This run uses the IHP SG13G2 PDK with a modified .lib file. The gates' delay, capacitance and power values were changed, so the results differ from those of the original IHP SG13G2. The other PDK files (.lef, .gds, wire RC) are unchanged.

<file path="src/rtl/mc_ctrl_pkg.sv">
// Shared encodings for the multicycle control FSM: state codes, opcodes,
// ALU ops, mux selects and the bundled control word.
package mc_ctrl_pkg;

   localparam logic [3:0] ST_FETCH  = 4'd0;
   localparam logic [3:0] ST_DECODE = 4'd1;
   localparam logic [3:0] ST_MEMADR = 4'd2;
   localparam logic [3:0] ST_MEMRD  = 4'd3;
   localparam logic [3:0] ST_MEMWB  = 4'd4;
   localparam logic [3:0] ST_MEMWR  = 4'd5;
   localparam logic [3:0] ST_EXEC   = 4'd6;
   localparam logic [3:0] ST_RWB    = 4'd7;
   localparam logic [3:0] ST_ADDIEX = 4'd8;
   localparam logic [3:0] ST_ADDIWB = 4'd9;
   localparam logic [3:0] ST_BRANCH = 4'd10;
   localparam logic [3:0] ST_JUMP   = 4'd11;

   localparam logic [2:0] OP_RTYPE = 3'd0;
   localparam logic [2:0] OP_ADDI  = 3'd1;
   localparam logic [2:0] OP_LW    = 3'd2;
   localparam logic [2:0] OP_SW    = 3'd3;
   localparam logic [2:0] OP_BEQ   = 3'd4;
   localparam logic [2:0] OP_J     = 3'd5;

   localparam logic [2:0] ALU_ADD = 3'd0;
   localparam logic [2:0] ALU_SUB = 3'd1;
   localparam logic [2:0] ALU_SLT = 3'd2;
   localparam logic [2:0] ALU_OR  = 3'd3;
   localparam logic [2:0] ALU_AND = 3'd4;

   localparam logic [1:0] SRCB_REGB = 2'd0;
   localparam logic [1:0] SRCB_ONE  = 2'd1;
   localparam logic [1:0] SRCB_IMM  = 2'd2;

   localparam logic [1:0] PCSRC_ALU    = 2'd0;
   localparam logic [1:0] PCSRC_ALUOUT = 2'd1;
   localparam logic [1:0] PCSRC_JUMP   = 2'd2;

   typedef struct packed {
      logic       pc_write;
      logic       pc_write_cond;
      logic       ir_write;
      logic       reg_write;
      logic       mem_read;
      logic       mem_write;
      logic       i_or_d;
      logic       reg_dst;
      logic       mem_to_reg;
      logic       alu_src_a;
      logic [1:0] alu_src_b;
      logic [1:0] pc_source;
      logic [2:0] alu_sel;
      logic       instr_done;
      logic       illegal;
   } ctrl_t;

endpackage

</file>
<file path="src/rtl/alu_ctrl_dec.sv">
// R-type function decoder: maps funct to an ALU op and flags codes with no ALU op.
module alu_ctrl_dec
   import mc_ctrl_pkg::*;
(
   input  logic [3:0] funct,
   output logic [2:0] alu_sel,
   output logic       illegal
);

   always_comb begin
      illegal = (funct > 4'd4);
      alu_sel = illegal ? ALU_ADD : funct[2:0];
   end

endmodule

</file>
<file path="src/rtl/multicycle_ctrl.sv">
// Multicycle control FSM for the 16-bit MIPS-subset datapath.
// Define MULTICYCLE_CTRL_JUMP_EN to decode opcode 5 as a jump.
module multicycle_ctrl
   import mc_ctrl_pkg::*;
(
   input  logic       clock,
   input  logic       reset,
   input  logic [2:0] opcode,
   input  logic [3:0] funct,
   input  logic       mem_ready,
   output logic       pc_write,
   output logic       pc_write_cond,
   output logic       ir_write,
   output logic       reg_write,
   output logic       mem_read,
   output logic       mem_write,
   output logic       i_or_d,
   output logic       reg_dst,
   output logic       mem_to_reg,
   output logic       alu_src_a,
   output logic [1:0] alu_src_b,
   output logic [1:0] pc_source,
   output logic [2:0] alu_sel,
   output logic       instr_done,
   output logic       illegal,
   output logic [3:0] state
);

   logic [3:0] state_reg;
   logic [3:0] state_next;
   logic [2:0] funct_alu_sel;
   logic       funct_illegal;
   logic       op_illegal;
   ctrl_t      ctrl;

   alu_ctrl_dec u_alu_ctrl_dec (
      .funct   (funct),
      .alu_sel (funct_alu_sel),
      .illegal (funct_illegal)
   );

   always_comb begin
      case (opcode)
         OP_RTYPE:                      op_illegal = funct_illegal;
         OP_ADDI, OP_LW, OP_SW, OP_BEQ: op_illegal = 1'b0;
`ifdef MULTICYCLE_CTRL_JUMP_EN
         OP_J:                          op_illegal = 1'b0;
`endif
         default:                       op_illegal = 1'b1;
      endcase
   end

   always_comb begin
      state_next = state_reg;
      case (state_reg)
         ST_FETCH:  if (mem_ready) state_next = ST_DECODE;
         ST_DECODE: begin
            state_next = ST_FETCH;
            if (!op_illegal) begin
               case (opcode)
                  OP_RTYPE:     state_next = ST_EXEC;
                  OP_ADDI:      state_next = ST_ADDIEX;
                  OP_LW, OP_SW: state_next = ST_MEMADR;
                  OP_BEQ:       state_next = ST_BRANCH;
`ifdef MULTICYCLE_CTRL_JUMP_EN
                  OP_J:         state_next = ST_JUMP;
`endif
                  default:      state_next = ST_FETCH;
               endcase
            end
         end
         ST_MEMADR: state_next = (opcode == OP_LW) ? ST_MEMRD :
                                 (opcode == OP_SW) ? ST_MEMWR : ST_FETCH;
         ST_MEMRD:  if (mem_ready) state_next = ST_MEMWB;
         ST_MEMWR:  if (mem_ready) state_next = ST_FETCH;
         ST_EXEC:   state_next = ST_RWB;
         ST_ADDIEX: state_next = ST_ADDIWB;
         default:   state_next = ST_FETCH;
      endcase
   end

   always_ff @(posedge clock) begin
      if (!reset) state_reg <= ST_FETCH;
      else        state_reg <= state_next;
   end

   // Everything is forced low while reset is held, even before the state register reloads.
   always_comb begin
      ctrl = '0;
      if (reset) begin
         case (state_reg)
            ST_FETCH: begin
               ctrl.mem_read  = 1'b1;
               ctrl.alu_src_b = SRCB_ONE;
               ctrl.ir_write  = mem_ready;
               ctrl.pc_write  = mem_ready;
            end
            ST_DECODE: begin
               ctrl.alu_src_b = SRCB_IMM;
               ctrl.illegal   = op_illegal;
            end
            ST_MEMADR, ST_ADDIEX: begin
               ctrl.alu_src_a = 1'b1;
               ctrl.alu_src_b = SRCB_IMM;
            end
            ST_MEMRD: begin
               ctrl.mem_read = 1'b1;
               ctrl.i_or_d   = 1'b1;
            end
            ST_MEMWB: begin
               ctrl.reg_write  = 1'b1;
               ctrl.mem_to_reg = 1'b1;
               ctrl.instr_done = 1'b1;
            end
            ST_MEMWR: begin
               ctrl.mem_write  = 1'b1;
               ctrl.i_or_d     = 1'b1;
               ctrl.instr_done = mem_ready;
            end
            ST_EXEC: begin
               ctrl.alu_src_a = 1'b1;
               ctrl.alu_src_b = SRCB_REGB;
               ctrl.alu_sel   = funct_alu_sel;
            end
            ST_RWB: begin
               ctrl.reg_write  = 1'b1;
               ctrl.reg_dst    = 1'b1;
               ctrl.instr_done = 1'b1;
            end
            ST_ADDIWB: begin
               ctrl.reg_write  = 1'b1;
               ctrl.instr_done = 1'b1;
            end
            ST_BRANCH: begin
               ctrl.alu_src_a     = 1'b1;
               ctrl.alu_src_b     = SRCB_REGB;
               ctrl.alu_sel       = ALU_SUB;
               ctrl.pc_write_cond = 1'b1;
               ctrl.pc_source     = PCSRC_ALUOUT;
               ctrl.instr_done    = 1'b1;
            end
`ifdef MULTICYCLE_CTRL_JUMP_EN
            ST_JUMP: begin
               ctrl.pc_write   = 1'b1;
               ctrl.pc_source  = PCSRC_JUMP;
               ctrl.instr_done = 1'b1;
            end
`endif
            default: ctrl = '0;
         endcase
      end
   end

   assign pc_write      = ctrl.pc_write;
   assign pc_write_cond = ctrl.pc_write_cond;
   assign ir_write      = ctrl.ir_write;
   assign reg_write     = ctrl.reg_write;
   assign mem_read      = ctrl.mem_read;
   assign mem_write     = ctrl.mem_write;
   assign i_or_d        = ctrl.i_or_d;
   assign reg_dst       = ctrl.reg_dst;
   assign mem_to_reg    = ctrl.mem_to_reg;
   assign alu_src_a     = ctrl.alu_src_a;
   assign alu_src_b     = ctrl.alu_src_b;
   assign pc_source     = ctrl.pc_source;
   assign alu_sel       = ctrl.alu_sel;
   assign instr_done    = ctrl.instr_done;
   assign illegal       = ctrl.illegal;
   assign state         = reset ? state_reg : ST_FETCH;

endmodule

</file>
<file path="config.mk">
export PLATFORM = ihp-sg13g2
export DESIGN_NAME = multicycle_ctrl
export DESIGN_NICKNAME = d
export VERILOG_FILES = /design/src/rtl/mc_ctrl_pkg.sv /design/src/rtl/alu_ctrl_dec.sv /design/src/rtl/multicycle_ctrl.sv
export SDC_FILE = /design/constraint.sdc
export NUM_CORES = 1
export LEC_CHECK = 0
export ABC_CLOCK_PERIOD_IN_PS = 2950
export BUFFER_PORTS_ARGS = -buffer_cell sg13g2_buf_4
export CELL_PAD_IN_SITES_DETAIL_PLACEMENT = 0
export CELL_PAD_IN_SITES_GLOBAL_PLACEMENT = 1
export CORE_AREA = 22 22 85 88
export DETAILED_ROUTE_END_ITERATION = 8
export DIE_AREA = 0 0 107 110
export GPL_ROUTABILITY_DRIVEN = 0
export HOLD_SLACK_MARGIN = 0.02
export LIB_FILES = /design/modified/sg13g2_stdcell_typ_1p20V_25C.lib
export PLACE_DENSITY = 0.72
export SYNTH_ARGS = -nofsm -noshare
export SYNTH_HDL_FRONTEND = slang
export SYNTH_HIERARCHICAL = 1
export SYNTH_SLANG_ARGS = --single-unit
</file>
<file path="constraint.sdc">
create_clock -name clock -period 2.95 [get_ports clock]
set_input_delay 0.59 -clock clock [delete_from_list [all_inputs] [get_ports clock]]
set_output_delay 0.59 -clock clock [all_outputs]
set_load 0.01 [all_outputs]
</file>
<file path="ihp-sg13g2_excerpts/config.mk">
# Some lines of ihp-sg13g2/config.mk
# A value set with ?= is a default, which the design's own settings replace.
export DONT_USE_CELLS += \
sg13g2_lgcp_1 \
sg13g2_sighold \
sg13g2_slgcp_1 \
sg13g2_dfrbp_2
export IO_PLACER_V ?= Metal2
export IO_PLACER_H ?= Metal3
export CORE_MARGIN ?= 17.5
export PLACE_DENSITY ?= 0.65
export MIN_ROUTING_LAYER    ?= Metal2
export MAX_ROUTING_LAYER    ?= Metal5
</file>
<file path="ihp-sg13g2_excerpts/tech.lef">
# Some lines of ihp-sg13g2/lef/sg13g2_tech.lef
LAYER Metal1
  TYPE ROUTING ;
  DIRECTION HORIZONTAL ;
  PITCH 0.42 ;
  WIDTH 0.16 ;
END Metal1
LAYER Metal2
  TYPE ROUTING ;
  DIRECTION VERTICAL ;
  PITCH 0.48 ;
  WIDTH 0.20 ;
END Metal2
LAYER Metal3
  TYPE ROUTING ;
  DIRECTION HORIZONTAL ;
  PITCH 0.42 ;
  WIDTH 0.20 ;
END Metal3
LAYER Metal4
  TYPE ROUTING ;
  DIRECTION VERTICAL ;
  PITCH 0.48 ;
  WIDTH 0.20 ;
END Metal4
LAYER Metal5
  TYPE ROUTING ;
  DIRECTION HORIZONTAL ;
  PITCH 0.42 ;
  WIDTH 0.20 ;
END Metal5
# Some lines of ihp-sg13g2/lef/sg13g2_stdcell.lef
SITE CoreSite
  CLASS CORE ;
  SIZE 0.48 BY 3.78 ;
END CoreSite
</file>
<file path="ihp-sg13g2_excerpts/setRC.tcl">
# Some lines of ihp-sg13g2/setRC.tcl
# Resistance in kohm and capacitance in pF, per um of wire. Final timing uses extracted values instead.
set_layer_rc -layer Metal2 -resistance 2.53519E-03 -capacitance 1.69121E-04
set_layer_rc -layer Metal3 -resistance 1.54329E-03 -capacitance 1.82832E-04
set_layer_rc -layer Metal4 -resistance 6.31424E-04 -capacitance 1.66454E-04
set_layer_rc -layer Metal5 -resistance 6.84051E-04 -capacitance 8.57431E-05
set_wire_rc -signal -resistance 2.07259E-03 -capacitance 1.73072E-04
set_wire_rc -clock -resistance 2.48603E-03 -capacitance 1.44812E-04
</file>
<file path="ihp-sg13g2_excerpts/modified/cells.lib">
/* modified .lib: these are not the original PDK's values */
/* An excerpt, not the whole library; the values are the modified ones that the flow read. It holds,
   for a selection of cell families, the type with the most instances after synthesis (run 1). It
   also covers part of the worst setup path after synthesis (run 1). Delay tables are given for some
   arcs of that path, cut to the rows and columns near its slews and loads. Further tables are
   examples, with their first few index points only. Other cells, attributes and tables are omitted.
   */
/* /design/modified/sg13g2_stdcell_typ_1p20V_25C.lib (modified) */
library (sg13g2_stdcell_typ_1p20V_25C) {
  delay_model : table_lookup;
  capacitive_load_unit (1,pf);
  leakage_power_unit : "1pW";
  time_unit : "1ns";
  voltage_unit : "1V";
  nom_voltage : 1.2;
  power_lut_template (POWER_7x7ds1) {
    variable_1 : input_transition_time;
    variable_2 : total_output_net_capacitance;
  }
  lu_table_template (TIMING_DELAY_7x7ds1) {
    variable_1 : input_net_transition;
    variable_2 : total_output_net_capacitance;
  }
  power_lut_template (passive_POWER_7x1ds1) {
    variable_1 : input_transition_time;
  }
  cell (sg13g2_a21oi_1) {
    area : 9.072;
    cell_leakage_power : 138.517;
    pin (Y) {
      direction : "output";
      function : "!((A1*A2)+B1)";
      max_capacitance : 0.3;
      timing () {
        related_pin : "A1";
        timing_sense : negative_unate;
        timing_type : combinational;
        cell_rise (TIMING_DELAY_7x7ds1) {
          index_1 ("0.0186, 0.0966, 0.174");
          index_2 ("0.001, 0.0234");
          values ( \
            "0.0741181, 0.282351", \
            "0.114784, 0.333636", \
            "0.137044, 0.376754" \
          );
        }
      }
    }
    pin (A1) {
      direction : "input";
      capacitance : 0.00331531;
      rise_capacitance : 0.00328451;
      fall_capacitance : 0.00334611;
    }
    pin (A2) {
      direction : "input";
      capacitance : 0.00335444;
      rise_capacitance : 0.0034054;
      fall_capacitance : 0.00330348;
    }
    pin (B1) {
      direction : "input";
      capacitance : 0.00316612;
      rise_capacitance : 0.00324368;
      fall_capacitance : 0.00308857;
    }
  }
  cell (sg13g2_and2_1) {
    area : 9.072;
    cell_leakage_power : 174.765;
    pin (X) {
      direction : "output";
      function : "(A*B)";
      max_capacitance : 0.3;
      internal_power () {
        related_pin : "B";
        rise_power (POWER_7x7ds1) {
          index_1 ("0.0186, 0.0966, 0.174");
          index_2 ("0.001, 0.0234");
          values ( \
            "0.0113632, 0.0119484", \
            "0.0110047, 0.0115286", \
            "0.0109394, 0.0113761" \
          );
        }
      }
    }
    pin (A) {
      direction : "input";
      capacitance : 0.00350873;
      rise_capacitance : 0.00351123;
      fall_capacitance : 0.00350622;
    }
    pin (B) {
      direction : "input";
      capacitance : 0.00349985;
      rise_capacitance : 0.00357351;
      fall_capacitance : 0.00342618;
    }
  }
  cell (sg13g2_and3_1) {
    area : 12.7008;
    pin (X) {
      direction : "output";
      function : "(A*B*C)";
      max_capacitance : 0.3;
      timing () {
        related_pin : "C";
        timing_sense : positive_unate;
        timing_type : combinational;
        cell_rise (TIMING_DELAY_7x7ds1) {
          index_1 ("0.0966, 0.174, 0.3294");
          index_2 ("0.001, 0.0234, 0.039");
          values ( \
            "0.1452, 0.228812, 0.277221", \
            "0.168057, 0.253273, 0.301959", \
            "0.202928, 0.291431, 0.340117" \
          );
        }
      }
    }
    pin (A) {
      direction : "input";
      capacitance : 0.00349929;
      rise_capacitance : 0.00348947;
      fall_capacitance : 0.00350911;
    }
    pin (B) {
      direction : "input";
      capacitance : 0.00346989;
      rise_capacitance : 0.00352801;
      fall_capacitance : 0.00341176;
    }
    pin (C) {
      direction : "input";
      capacitance : 0.00348102;
      rise_capacitance : 0.00355572;
      fall_capacitance : 0.00340632;
    }
  }
  cell (sg13g2_buf_1) {
    area : 7.2576;
    pin (X) {
      direction : "output";
      function : "A";
      max_capacitance : 0.3;
      timing () {
        related_pin : "A";
        timing_sense : positive_unate;
        timing_type : combinational;
        cell_rise (TIMING_DELAY_7x7ds1) {
          index_1 ("0.0186, 0.0966");
          index_2 ("0.001, 0.0234, 0.039");
          values ( \
            "0.10139, 0.235243, 0.324138", \
            "0.169268, 0.304425, 0.393465" \
          );
        }
        cell_fall (TIMING_DELAY_7x7ds1) {
          index_1 ("0.0186, 0.0966");
          index_2 ("0.0234, 0.039, 0.0648");
          values ( \
            "0.220098, 0.291259, 0.408343", \
            "0.289957, 0.361253, 0.478431" \
          );
        }
      }
    }
    pin (A) {
      direction : "input";
      capacitance : 0.0027387;
      rise_capacitance : 0.0027742;
      fall_capacitance : 0.0027032;
    }
  }
  cell (sg13g2_buf_8) {
    area : 23.5872;
    cell_leakage_power : 886.643;
    pin (X) {
      direction : "output";
      function : "A";
      max_capacitance : 2.4;
      internal_power () {
        related_pin : "A";
        rise_power (POWER_7x7ds1) {
          index_1 ("0.0186, 0.0966, 0.174");
          index_2 ("0.001, 0.1872");
          values ( \
            "0.0409657, 0.0456509", \
            "0.0401587, 0.0434007", \
            "0.040663, 0.0427221" \
          );
        }
      }
    }
    pin (A) {
      direction : "input";
      capacitance : 0.0103646;
      rise_capacitance : 0.0105377;
      fall_capacitance : 0.0101915;
    }
  }
  cell (sg13g2_dfrbpq_1) {
    area : 48.9888;
    cell_leakage_power : 469.675;
    pin (Q) {
      direction : "output";
      function : "IQ";
      max_capacitance : 0.3;
      timing () {
        related_pin : "CLK";
        timing_sense : non_unate;
        timing_type : rising_edge;
        cell_rise (TIMING_DELAY_7x7ds1) {
          index_1 ("0.0186, 0.0966, 0.174");
          index_2 ("0.001, 0.0234, 0.039");
          values ( \
            "0.212584, 0.301316, 0.360226", \
            "0.263681, 0.353195, 0.412262", \
            "0.298591, 0.38794, 0.446993" \
          );
        }
      }
    }
    pin (CLK) {
      direction : "input";
      capacitance : 0.00285277;
      rise_capacitance : 0.00305843;
      fall_capacitance : 0.00261283;
      internal_power () {
        rise_power (passive_POWER_7x1ds1) {
          index_1 ("0.0186, 0.0966, 0.174");
          values ( \
            "0.0152446, 0.0147115, 0.0147479" \
          );
        }
      }
    }
    pin (D) {
      direction : "input";
      capacitance : 0.00146221;
      rise_capacitance : 0.00145182;
      fall_capacitance : 0.00147261;
    }
    pin (RESET_B) {
      direction : "input";
      capacitance : 0.00523926;
      rise_capacitance : 0.00524949;
      fall_capacitance : 0.00523073;
    }
    ff (IQ,IQN) {
      clear : "RESET_B'";
      clocked_on : "CLK";
      next_state : "D";
    }
  }
  cell (sg13g2_inv_1) {
    area : 5.4432;
    cell_leakage_power : 86.3144;
    pin (Y) {
      direction : "output";
      function : "!(A)";
      max_capacitance : 0.3;
      timing () {
        related_pin : "A";
        timing_sense : negative_unate;
        timing_type : combinational;
        cell_fall (TIMING_DELAY_7x7ds1) {
          index_1 ("0.0186, 0.0966");
          index_2 ("0.001, 0.0234");
          values ( \
            "0.0250536, 0.0909067", \
            "0.0500021, 0.148491" \
          );
        }
      }
    }
    pin (A) {
      direction : "input";
      capacitance : 0.00367034;
      rise_capacitance : 0.00373658;
      fall_capacitance : 0.00360411;
    }
  }
  cell (sg13g2_mux2_1) {
    area : 18.144;
    cell_leakage_power : 347.338;
    pin (X) {
      direction : "output";
      function : "(!S*A0)+(S*A1)";
      max_capacitance : 0.3;
      timing () {
        related_pin : "A0";
        timing_sense : positive_unate;
        timing_type : combinational;
        cell_rise (TIMING_DELAY_7x7ds1) {
          index_1 ("0.0186, 0.0966");
          index_2 ("0.001, 0.0234");
          values ( \
            "0.0894269, 0.169364", \
            "0.129626, 0.209939" \
          );
        }
      }
    }
    pin (A0) {
      direction : "input";
      capacitance : 0.00319763;
      rise_capacitance : 0.00324646;
      fall_capacitance : 0.00314879;
    }
    pin (A1) {
      direction : "input";
      capacitance : 0.0033173;
      rise_capacitance : 0.00336594;
      fall_capacitance : 0.00326867;
    }
    pin (S) {
      direction : "input";
      capacitance : 0.00580786;
      rise_capacitance : 0.00586108;
      fall_capacitance : 0.00575463;
    }
  }
  cell (sg13g2_nand2b_1) {
    area : 9.072;
    cell_leakage_power : 159.486;
    pin (Y) {
      direction : "output";
      function : "!(!A_N*B)";
      max_capacitance : 0.3;
      timing () {
        related_pin : "A_N";
        timing_sense : positive_unate;
        timing_type : combinational;
        cell_rise (TIMING_DELAY_7x7ds1) {
          index_1 ("0.0186, 0.0966, 0.174");
          index_2 ("0.001, 0.0234, 0.039");
          values ( \
            "0.0802184, 0.181047, 0.248069", \
            "0.131579, 0.233287, 0.300597", \
            "0.163971, 0.266609, 0.333813" \
          );
        }
      }
    }
    pin (A_N) {
      direction : "input";
      capacitance : 0.00257851;
      rise_capacitance : 0.00261291;
      fall_capacitance : 0.0025441;
    }
    pin (B) {
      direction : "input";
      capacitance : 0.00347918;
      rise_capacitance : 0.00361527;
      fall_capacitance : 0.0033431;
    }
  }
  cell (sg13g2_nor2_1) {
    area : 7.2576;
    cell_leakage_power : 76.2896;
    pin (Y) {
      direction : "output";
      function : "!(A+B)";
      max_capacitance : 0.3;
      timing () {
        related_pin : "B";
        timing_sense : negative_unate;
        timing_type : combinational;
        cell_rise (TIMING_DELAY_7x7ds1) {
          index_1 ("0.174, 0.3294");
          index_2 ("0.001, 0.0234");
          values ( \
            "0.141348, 0.472898", \
            "0.175073, 0.589732" \
          );
        }
      }
    }
    pin (A) {
      direction : "input";
      capacitance : 0.00398329;
      rise_capacitance : 0.00394596;
      fall_capacitance : 0.00402063;
    }
    pin (B) {
      direction : "input";
      capacitance : 0.00382397;
      rise_capacitance : 0.00392053;
      fall_capacitance : 0.0037274;
    }
  }
  cell (sg13g2_o21ai_1) {
    area : 9.072;
    cell_leakage_power : 116.509;
    pin (Y) {
      direction : "output";
      function : "!((A1+A2)*B1)";
      max_capacitance : 0.3;
      timing () {
        related_pin : "A1";
        timing_sense : negative_unate;
        timing_type : combinational;
        cell_rise (TIMING_DELAY_7x7ds1) {
          index_1 ("0.0186, 0.0966, 0.174");
          index_2 ("0.001, 0.0234");
          values ( \
            "0.100931, 0.337677", \
            "0.143976, 0.386608", \
            "0.171965, 0.428485" \
          );
        }
      }
    }
    pin (A1) {
      direction : "input";
      capacitance : 0.00310183;
      rise_capacitance : 0.00318705;
      fall_capacitance : 0.00301661;
    }
    pin (A2) {
      direction : "input";
      capacitance : 0.00307335;
      rise_capacitance : 0.00324534;
      fall_capacitance : 0.00290137;
    }
    pin (B1) {
      direction : "input";
      capacitance : 0.00295286;
      rise_capacitance : 0.00303565;
      fall_capacitance : 0.00287007;
    }
  }
  cell (sg13g2_or2_1) {
    area : 9.072;
    cell_leakage_power : 157.406;
    pin (X) {
      direction : "output";
      function : "(A+B)";
      max_capacitance : 0.3;
      timing () {
        related_pin : "A";
        timing_sense : positive_unate;
        timing_type : combinational;
        cell_rise (TIMING_DELAY_7x7ds1) {
          index_1 ("0.0186, 0.0966");
          index_2 ("0.001, 0.0234, 0.039");
          values ( \
            "0.0687674, 0.149256, 0.202244", \
            "0.114107, 0.195234, 0.248287" \
          );
        }
      }
    }
    pin (A) {
      direction : "input";
      capacitance : 0.00229594;
      rise_capacitance : 0.00228715;
      fall_capacitance : 0.00230472;
    }
    pin (B) {
      direction : "input";
      capacitance : 0.00213632;
      rise_capacitance : 0.00218453;
      fall_capacitance : 0.0020881;
    }
  }
  cell (sg13g2_tiehi) {
    area : 7.2576;
    cell_leakage_power : 42.9689;
    pin (L_HI) {
      direction : "output";
      function : "1";
    }
  }
  cell (sg13g2_xnor2_1) {
    area : 14.5152;
    cell_leakage_power : 148.023;
    pin (Y) {
      direction : "output";
      function : "!(A^B)";
      max_capacitance : 0.3;
      timing () {
        related_pin : "A";
        timing_sense : non_unate;
        timing_type : combinational;
        cell_rise (TIMING_DELAY_7x7ds1) {
          index_1 ("0.0186, 0.0966, 0.174");
          index_2 ("0.001, 0.0234");
          values ( \
            "0.0669072, 0.22929", \
            "0.100783, 0.268857", \
            "0.121828, 0.303031" \
          );
        }
      }
    }
    pin (A) {
      direction : "input";
      capacitance : 0.00624019;
      rise_capacitance : 0.00627703;
      fall_capacitance : 0.00620335;
    }
    pin (B) {
      direction : "input";
      capacitance : 0.00564802;
      rise_capacitance : 0.00567167;
      fall_capacitance : 0.00562438;
    }
  }
}
</file>
The following results are with the modified .lib, not the original.
## Word-level counts from Yosys, hierarchy flattened

Cells that the tools add are included.

| cells by class | value |
|---|---|
| order comparisons | 1 |
| equality and inequality tests | 17 |
| muxes and demuxes | 26 |
| reductions and logical operators | 11 |

Operators with widths:

| kind | number |
|---|---|
| $pmux 4 s7 | 1 |
| $mux 4 | 5 |
| $mux 19 | 1 |
| $eq 4x3->1 const B | 4 |
| $pmux 4 s4 | 1 |
| $eq 4x4->1 const B | 3 |
| $reduce_or 4->1 | 3 |
| $mux 1 | 11 |
| $mux 3 | 3 |
| $eq 4x2->1 const B | 2 |
| $eq 3x2->1 const B | 2 |
| $ne 2x2->1 const B | 3 |
| $pmux 3 s2 | 1 |
| $reduce_or 2->1 | 3 |
| $reduce_or 3->1 | 2 |
| $eq 4x1->1 const B | 1 |
| $gt 4x3->1 const B | 1 |
| $logic_not 4->1 | 1 |
| $pmux 1 s2 | 2 |
| $pmux 2 s2 | 1 |
| $eq 3x1->1 const B | 1 |
| $eq 3x3->1 const B | 1 |
| $logic_not 3->1 | 1 |
| $reduce_and 3->1 | 1 |

| word-level totals | value |
|---|---|
| register bits after elaboration | 4 |
| bits of input ports | 10 |
| output and inout port bits | 23 |
| word-level logic and storage cells | 56 |

## Longest topological paths before layout

Gate-level depths: netlist (run 1).

| depth | value |
|---|---|
| word-level depth | 5 |
| mapped depth | 6 |
| depth with buffers taken out | 6 |

## Modules after synthesis

Netlist (run 1), hierarchy kept.

By module, submodules not included:

| module | instances | cells each | area each (µm²) | sequential area each (µm²) |
|---|---|---|---|---|
| multicycle_ctrl | 1 | 98 | 1,146.6 | 196.0 |
| alu_ctrl_dec | 1 | 7 | 76.2 | 0.0 |

## Least setup slack after synthesis (run 1)

OpenSTA, ideal clock, no wires.

| timing path | value |
|---|---|
| kind | in2out |
| start point | in reset |
| end point | out pc_source[0] |
| arrival time | 1.738 ns |
| data required time | 2.360 ns |
| setup slack | 0.622 ns |
| cell stages on the path | 5 |
| path buffers | 2 |
| cells stage by stage | inv_1 -> buf_1 -> nor2_1 -> and3_1 -> buf_1 |

| between the ends | value |
|---|---|
| word-level cells in the longest chain between the ends | 1 |

Ends and longest elaborated chain:

| element | RTL line | source |
|---|---|---|
| start, declared | multicycle_ctrl.sv:7 | `input logic reset,` |
| $mux 19 | multicycle_ctrl.sv:90 | `if (reset) begin` |
| end, declared | multicycle_ctrl.sv:22 | `output logic [1:0] pc_source,` |

No other way between the ends.

## Worst setup path after layout (run 1)

| timing path | value |
|---|---|
| start point | in funct[1] |
| end point | out illegal |

| between the ends | value |
|---|---|
| word-level cells in the longest chain between the ends | 4 |

Ends and longest elaborated chain:

| element | RTL line | source |
|---|---|---|
| start, declared | multicycle_ctrl.sv:9 | `input logic [3:0] funct,` |
| $gt 4x3->1 | alu_ctrl_dec.sv:11 | `illegal = (funct > 4'd4);` |
| net funct_illegal | multicycle_ctrl.sv:32 | `logic funct_illegal;` |
| $pmux 1 s2 | multicycle_ctrl.sv:43 | `case (opcode)` |
| $mux 1 | multicycle_ctrl.sv:91 | `case (state_reg)` |
| $mux 19 | multicycle_ctrl.sv:90 |  |
| end, declared | multicycle_ctrl.sv:25 | `output logic illegal,` |

The timed path passes the listed nets, and every way through them passes these cells.

## The excerpt's cells in the synthesized netlist (run 1)

Cells by type:

| library cell | number | total area (µm²) |
|---|---|---|
| and2_1 | 11 | 99.8 |
| nor2_1 | 11 | 79.8 |
| nand2b_1 | 7 | 63.5 |
| o21ai_1 | 7 | 63.5 |
| a21oi_1 | 5 | 45.4 |
| inv_1 | 5 | 27.2 |
| dfrbpq_1 | 4 | 196.0 |
| buf_8 | 4 | 94.3 |
| buf_1 | 4 | 29.0 |
| xnor2_1 | 3 | 43.5 |
| or2_1 | 2 | 18.1 |
| mux2_1 | 1 | 18.1 |
| and3_1 | 1 | 12.7 |
| tiehi | 1 | 7.3 |
| types not in the excerpt (16) | 39 | 424.5 |
| total | 105 | 1,222.8 |

## Cell delays on the worst setup path before layout (run 1)

OpenSTA, ideal clock, no wires.

| start of the path | value |
|---|---|
| kind | in2out |
| arrival at the input port | 0.5900 ns |

Arc by arc:

| library cell | pins | edge in and out | input slew (ns) | load capacitance (pF) | arc delay (ns) |
|---|---|---|---|---|---|
| inv_1 | A to Y | rise to fall | 0.0000 | 0.0064 | 0.0332 |
| buf_1 | A to X | fall to fall | 0.0285 | 0.0373 | 0.2923 |
| nor2_1 | B to Y | fall to rise | 0.2472 | 0.0136 | 0.3650 |
| and3_1 | C to X | rise to rise | 0.3236 | 0.0128 | 0.2481 |
| buf_1 | A to X | rise to rise | 0.0808 | 0.0100 | 0.2098 |

| at the end point | value |
|---|---|
| arrival time | 1.7383 ns |
| data required time | 2.3600 ns |
| setup slack | 0.6217 ns |

The following results are with the modified .lib, not the original.
==> summary.md, run 1 <==
| Metric | Value |
|---|---|
| Largest family of logic cells by synthesized area | simple AND/OR/NAND/NOR gates |
| Latest clock arrival within the worst-skew pair | 0.32 ns |
| Final min period | 2.83 ns |
| Post-route clock period utilization | 0.958 |
| P_leak | between 0.1 and 0.15 uW |
| Layout area overhead | 37.4% |
| Routed wire length | 3.49 mm |
| Full die area | 11800 um^2 |
| Yosys top cell by area | dfrbpq_1 |
| CTS Sinks | 4 |
| Initial Utilization | 0.303 |
| Diode count | 0 |
| Avg WL per Cell | 24.1 um |
| Outcome | finished, final reports clean |
| Register area share after synthesis | 0.160 |
| Worst-Margin Slew | 0.385 ns |
| Skew final | 0.00540 ns |
| DR pass1 iterations | 4 |
| Syn Area/Cell | about 12 um^2 |
| Final worst hold slack | 0.616 ns |
| Endpoints failing setup | 0 |
| GRT Util Overall | 0.0431 |
| Relative slew slack | 0.846 |
| PD cells | 341 nW/um^2 |
| CTS resizes | 0 |
| Largest register FFs | 4 |
| Max Clock Freq | 0.354 GHz |
| Core Util, Final | 0.416 |
| FP Rows | 17 |
| Synth Register Bits | 4 |
| Post-Layout Cell Count | 145 |
| Mux cell area share after synthesis | 0.0148 |
| Number of vias per cell | 5.70 |
| Hold Path Class | in -> reg |
| # Taps | 0 |
| Synth top area share | 0.160 |
| CP required | 2.36 ns |
| Pins over their fanout limit | 0 |
| Initial antenna violation count | 0 |
| Die W | between 100 and 150 um |
| H-tree levels | 1 |
| Vias in the first global route | 889 |
| Cells after Synth | 105 |
| TritonCTS Buffers | 3 |
| Crit path max-delay cell type | buf_4 |
| Max-slew violation count | 0 |
| Die height | ~110 um |
| Inst Count DP | 142 |
| Via count | about 830 |
| Core area | roughly 4000 um^2 |
| Synth unique cells | 30 |
| Ys flop type | dfrbpq_1 |
| Crit path max-delay family | simple AND/OR/NAND/NOR gates |
| Worst-path clk slew | roughly 0.070 ns |
| CP Max Fanout | 3 |
| MaxCap Viol Count | 0 |
| Post-synthesis share of cell area spent on and, or, nand and nor gates | 0.447 |
| Hold_buf cts | 0 |
| Final cell area excluding filler cells | 1680 um^2 |
| # DRC | 0 |
| Final hold viol count | 0 |
| Setup Buffers After CTS | 0 |
| FILL cells | around 290 |
| Worst Path Buf+Inv | 2 |
| Compound-Gate Fraction of Synth Area | 0.163 |
| CP Capture Type | primary output |
| Xor-xnor portion of the synthesized cell area | 0.0594 |
| Crit path largest cell delay | approximately 0.35 ns |
| Post-route ant nets | 0 |
| Mapped cell area | roughly 1200 um^2 |
| Setup crit start kind | input port |
| GRT overflow | 0 |
| PortBufs | 31 |
| Worst path cell trace | buf_4, o21ai_1, nand2b_1, nor2b_1, nor2b_1, a21oi_1, nor3_1, buf_4 |
| Crit Path Class | in -> out |
| Synth area leaders | dfrbpq_1, and2_1, buf_8 |
| Ys Warns | 4 |
| Max Root-Sink Buffers | 2 |
| Layout Nets | approximately 160 |
| First-pass GRT wire length | 5.59 mm |
| Placed wire-length estimate | around 3.0 mm |
| Clk root buf | buf_2 |
| Initial drt markers | 52 |
| Largest net degree at the start of global routing | 9 |
| Worst-case vdd ir drop | 0.00315 V |
| Share of cells above drive strength 1 | 0.283 |
| RSZ-0062 raised after global routing | yes |
| IO Count | 33 |
| Area after DPL | 1650 um^2 |
| CTS tree | done |
| Critical Path AT | around 2.2 ns |
| Synth cell count leaders | and2_1, nor2_1, nor3_1, nand2b_1, o21ai_1 |
[layout by cell type, fill, tap and decap left out, types with 4 or more instances in the layout]
cell | netlist | layout
buf_2 | 2 | 4
nor2_1 | 11 | 11
inv_1 | 5 | 5
dfrbpq_1 | 4 | 4
a221oi_1 | 4 | 4
nand2b_1 | 7 | 7
a21oi_1 | 5 | 5
buf_4 | 0 | 31
nor3_1 | 8 | 8
tiehi | 1 | 4
nand2_1 | 4 | 4
and2_1 | 11 | 11
o21ai_1 | 7 | 7
buf_1 | 4 | 12
[worst min-delay path, cell delays in order]
cell and delay [ns]:
buf_4 0.16, o21ai_1 0.09, a21oi_1 0.06
[power by group]
group	total, uW	switching [uW]	internal (uW)
registers	164	26.9	137
clock network	36.5	14.6	21.8
logic	373	182	191
[through the flow]
stage          total power (uW)  worst slack, ns  TNS, ns
3_3_place_gp                536            0.123        0
6_report                    573            0.125        0
4_1_cts                     573           0.0934        0
3_5_place_dp                535            0.102        0
2_1_floorplan               443            0.622        0
5_1_grt                     612          -0.0329  -0.0623
[path summary, 6_finish.rpt]
check                     from  slack (ns)           end  cells after the start
setup reg to reg  state_reg[1]        0.73  state_reg[1]                      5
hold / removal           reset        0.62  state_reg[2]                      3
setup / recovery      funct[1]        0.12       illegal                      8
hold reg to reg   state_reg[2]        0.78  state_reg[1]                      2
[cell type report]
cell class                 count  area [um^2]  share of cell area
tie                            5         36.3              0.0216
inverter                       6         34.5              0.0205
clock buffer                   3         27.2              0.0162
timing repair buffer          44          546               0.325
multi-input combinational     83          840               0.500
sequential                     4          196               0.117
[logic make-up after synthesis]
| family | Yosys count |
|---|---|
| DFF | 4 |
| and+or+nand+nor | 58 |
| buffers and inverters | 16 |
| AOI/OAI and AO/OA | 19 |
| other | 2 |
| xor gates and xnor gates | 5 |
| muxes | 1 |
[per-layer routing]
metal	routed length, um	track usage	up-vias
Metal5	2	0	-
Metal4	19	0	2
Metal3	1690	0.0720	11
Metal2	1770	0.104	376
Metal1	-	-	437
(Power assumes the default switching activity.)
==> inputs of run 2 (changes only) <==
--- a/config.mk
+++ b/config.mk
@@ -13,6 +13,7 @@
 export DETAILED_ROUTE_END_ITERATION = 8
 export DIE_AREA = 0 0 107 110
 export GPL_ROUTABILITY_DRIVEN = 0
+export GPL_TIMING_DRIVEN = 0
 export HOLD_SLACK_MARGIN = 0.02
 export LIB_FILES = /design/modified/sg13g2_stdcell_typ_1p20V_25C.lib
 export PLACE_DENSITY = 0.72
The following results are with the modified .lib, not the original.
==> run 2 against run 1 <==
Net effect:
- critical path depth fell by 2
- utilization increased by 3.3 points
- clock skew fell by 0.0054 ns
- sequential power down 7%
- routed wire length rose by 2.5%
- worst setup slack worse by 0.073 ns
- final area rose by 7.9%
- sequential share of layout area is 0.75 points lower
- first-iteration DRC count decreased by 37%
- sequential cell count stayed put
- maximum frequency shrank 2.5%
==> summary.md, run 2 (synthesis gave the netlist of run 1 again) <==
| Metric | Value |
|---|---|
| Skew final | 0.0000223 ns (-0.00538 ns) |
| Avg WL per Cell | 24.3 um (+1.1%) |
| PD cells | 355 nW/um^2 (+4.2%) |
| Setup Buffers After CTS | 0 (unchanged) |
| Diode count | 0 (unchanged) |
| Share of cells above drive strength 1 | 0.367 (+0.0846) |
| Layout area overhead | 48.2% |
| Pins over their fanout limit | 0 (unchanged) |
| Top Usage Layer GRT | Metal2 |
| Clk root buf | buf_2 |
| Final cell area excluding filler cells | 1810 um^2 (+7.9%) |
| Initial drt markers | 33 (-37%) |
| Final WS setup | 0.0513 ns (-0.0734 ns) |
| Via count | 787 (-4.7%) |
| Final TNS setup | 0 ns (unchanged) |
| Initial antenna violation count | 0 (unchanged) |
| Full die area | 11800 um^2 (unchanged) |
| Outcome | finished, final reports clean |
| Crit path largest cell delay | 0.45 ns (+0.10 ns) |
| CP Max Fanout | 8 (+5) |
| Core area | 4040 um^2 (unchanged) |
| Worst path cell trace | buf_4, inv_1, buf_1, buf_2, nor4_1, buf_4 |
| Crit Path Class | in -> out |
| Metal3 Track Usage GR | 0.0717 (-0.000318) |
| CP required | 2.36 ns (about the same) |
| Setup crit start kind | input port |
| TritonCTS Buffers | 3 (unchanged) |
| Max-slew violation count | 0 (unchanged) |
| CTS tree | done |
| Metal4 wire length | 0 um (-100%) |
| Most frequent cells in the layout | buf_4, and2_1, nor2_1 |
| Post-route clock period utilization | 0.983 (+0.0249) |
| IO Count | 33 (unchanged) |
| Die height | 110 um (unchanged) |
| Area after DPL | 1730 um^2 (+5.1%) |
| H-tree levels | 1 (unchanged) |
| Post-route ant nets | 0 (unchanged) |
| Final hold viol count | 0 (unchanged) |
| RSZ-0062 raised after global routing | yes |
| Metal2 WL | 1.89 mm (+6.4%) |
| Reg-to-Reg End | state_reg[2] |
| Endpoints failing setup | 0 (unchanged) |
| Inst Count DP | 144 (+1.4%) |
| FP Rows | 17 (unchanged) |
| Max Clock Freq | 0.345 GHz (-2.5%) |
| Metal2 usage | 0.105 (+0.00163) |
| Largest net degree at the start of global routing | 9 (unchanged) |
| Hold_buf cts | 0 (unchanged) |
| End point of the worst hold path | state_reg[2] |
| P_leak | 0.126 uW (+1.7%) |
| CTS Sinks | 4 (unchanged) |
| Hold path cells | 3 (unchanged) |
| Final min period | 2.90 ns (+0.0734 ns) |
| Vias in the first global route | 856 (-3.7%) |
| Post-Place Worst Slack | -0.0631 ns (-0.165 ns) |
| CP Capture Type | primary output |
| DR pass1 iterations | 4 (unchanged) |
| Worst-case vdd ir drop | 0.00208 V (-34%) |
| Worst-Margin Slew | 0.410 ns (+0.0254 ns) |
| Critical Path AT | 2.31 ns (+0.07 ns) |
| PortBufs | 31 (unchanged) |
| Hold Path Class | in -> reg |
| Die W | 107 um (unchanged) |
| Placed wire-length estimate | 3.00 mm (+0.80%) |
| Setup crit start | reset |
| Layout Nets | 159 (+1.3%) |
| # DRC | 0 (unchanged) |
| # Taps | 0 (unchanged) |
| Latest clock arrival within the worst-skew pair | 0.32 ns (about the same) |
| Worst r2r path cells | 7 (+2) |
| Largest register FFs | 4 (unchanged) |
| Initial Utilization | 0.303 (unchanged) |
| Metal4 Use GR | 0 (unchanged) |
| Commonest non-fill, non-tap cell in the layout | buf_4 |
| GRT overflow | 0 (unchanged) |
| Worst-path clk slew | 0.06 ns (about the same) |
| Max Root-Sink Buffers | 2 (unchanged) |
| First-pass GRT wire length | 5.44 mm (-2.6%) |
| R2R Setup Slk | 1.08 ns (+0.35 ns) |
| Hold Startpoint | reset |
| Relative slew slack | 0.836 (-0.0101) |
| MaxCap Viol Count | 0 (unchanged) |
| DR WL Metal3 | 1.69 mm (-0.18%) |
| Routed wire length | 3.58 mm (+2.5%) |
| Number of vias per cell | 5.35 (-6.0%) |
| Crit path max-delay cell type | nor4_1 |
| GRT Util Overall | 0.0434 (+0.000270) |
| CP dominant cell by count | buf_4 |
| Post-Layout Cell Count | 147 (+1.4%) |
| Worst r2r src | state_reg[2] |
[run 2: cell count changes in the layout (fill, tap and decap cells not counted), sizes merged]
cell / delta
buf: +2
[run 2: how the worst max path moves through the flow]
stage / endpoint
final: alu_src_a
after global routing: alu_sel[0]
after CTS: pc_source[0]
after detailed placement: pc_source[0]
after global placement: illegal
after floorplan: pc_source[0]
[run 2: per-layer routing]
metal,share of wire,vias up
Metal1,-,436
Metal2,0.53,351
Metal3,0.47,0
Metal4,0,0
Metal5,0,-
[run 2: worst max-delay path: cells and delay by family]
kind	cells	cell delay (ns)
buf+inv	5	1.27
simple gates	1	0.45
[run 2: layout make-up]
| cell class | count | area, um^2 |
|---|---|---|
| buffer | 10 | 156 |
| tie | 5 | 36.3 |
| inverter | 6 | 34.5 |
| timing repair buffer | 36 | 506 |
| fill | 259 | 2230 |
| multi-input combinational | 83 | 855 |
| clock buffer | 3 | 27.2 |
| sequential | 4 | 198 |
[run 2: per-stage QoR]
stage          hold WS (ns)  utilization  power [uW]
2_1_floorplan         0.715            -         443
3_3_place_gp          0.782        0.419         576
3_5_place_dp          0.770        0.428         589
4_1_cts               0.633        0.446         645
5_1_grt               0.629        0.449         685
6_report              0.639        0.449         644
[run 2: where the power goes]
part,switching [uW],internal (uW)
combinational,210,247
clock,13.6,21.8
sequential,13.9,138
[run 2: what timing repair did]
| item | in CTS | in global routing |
|---|---|---|
| setup endpoints to repair | 11 | 10 |
| cloned | 0 | 0 |
| gates resized for setup | 9 | 3 |
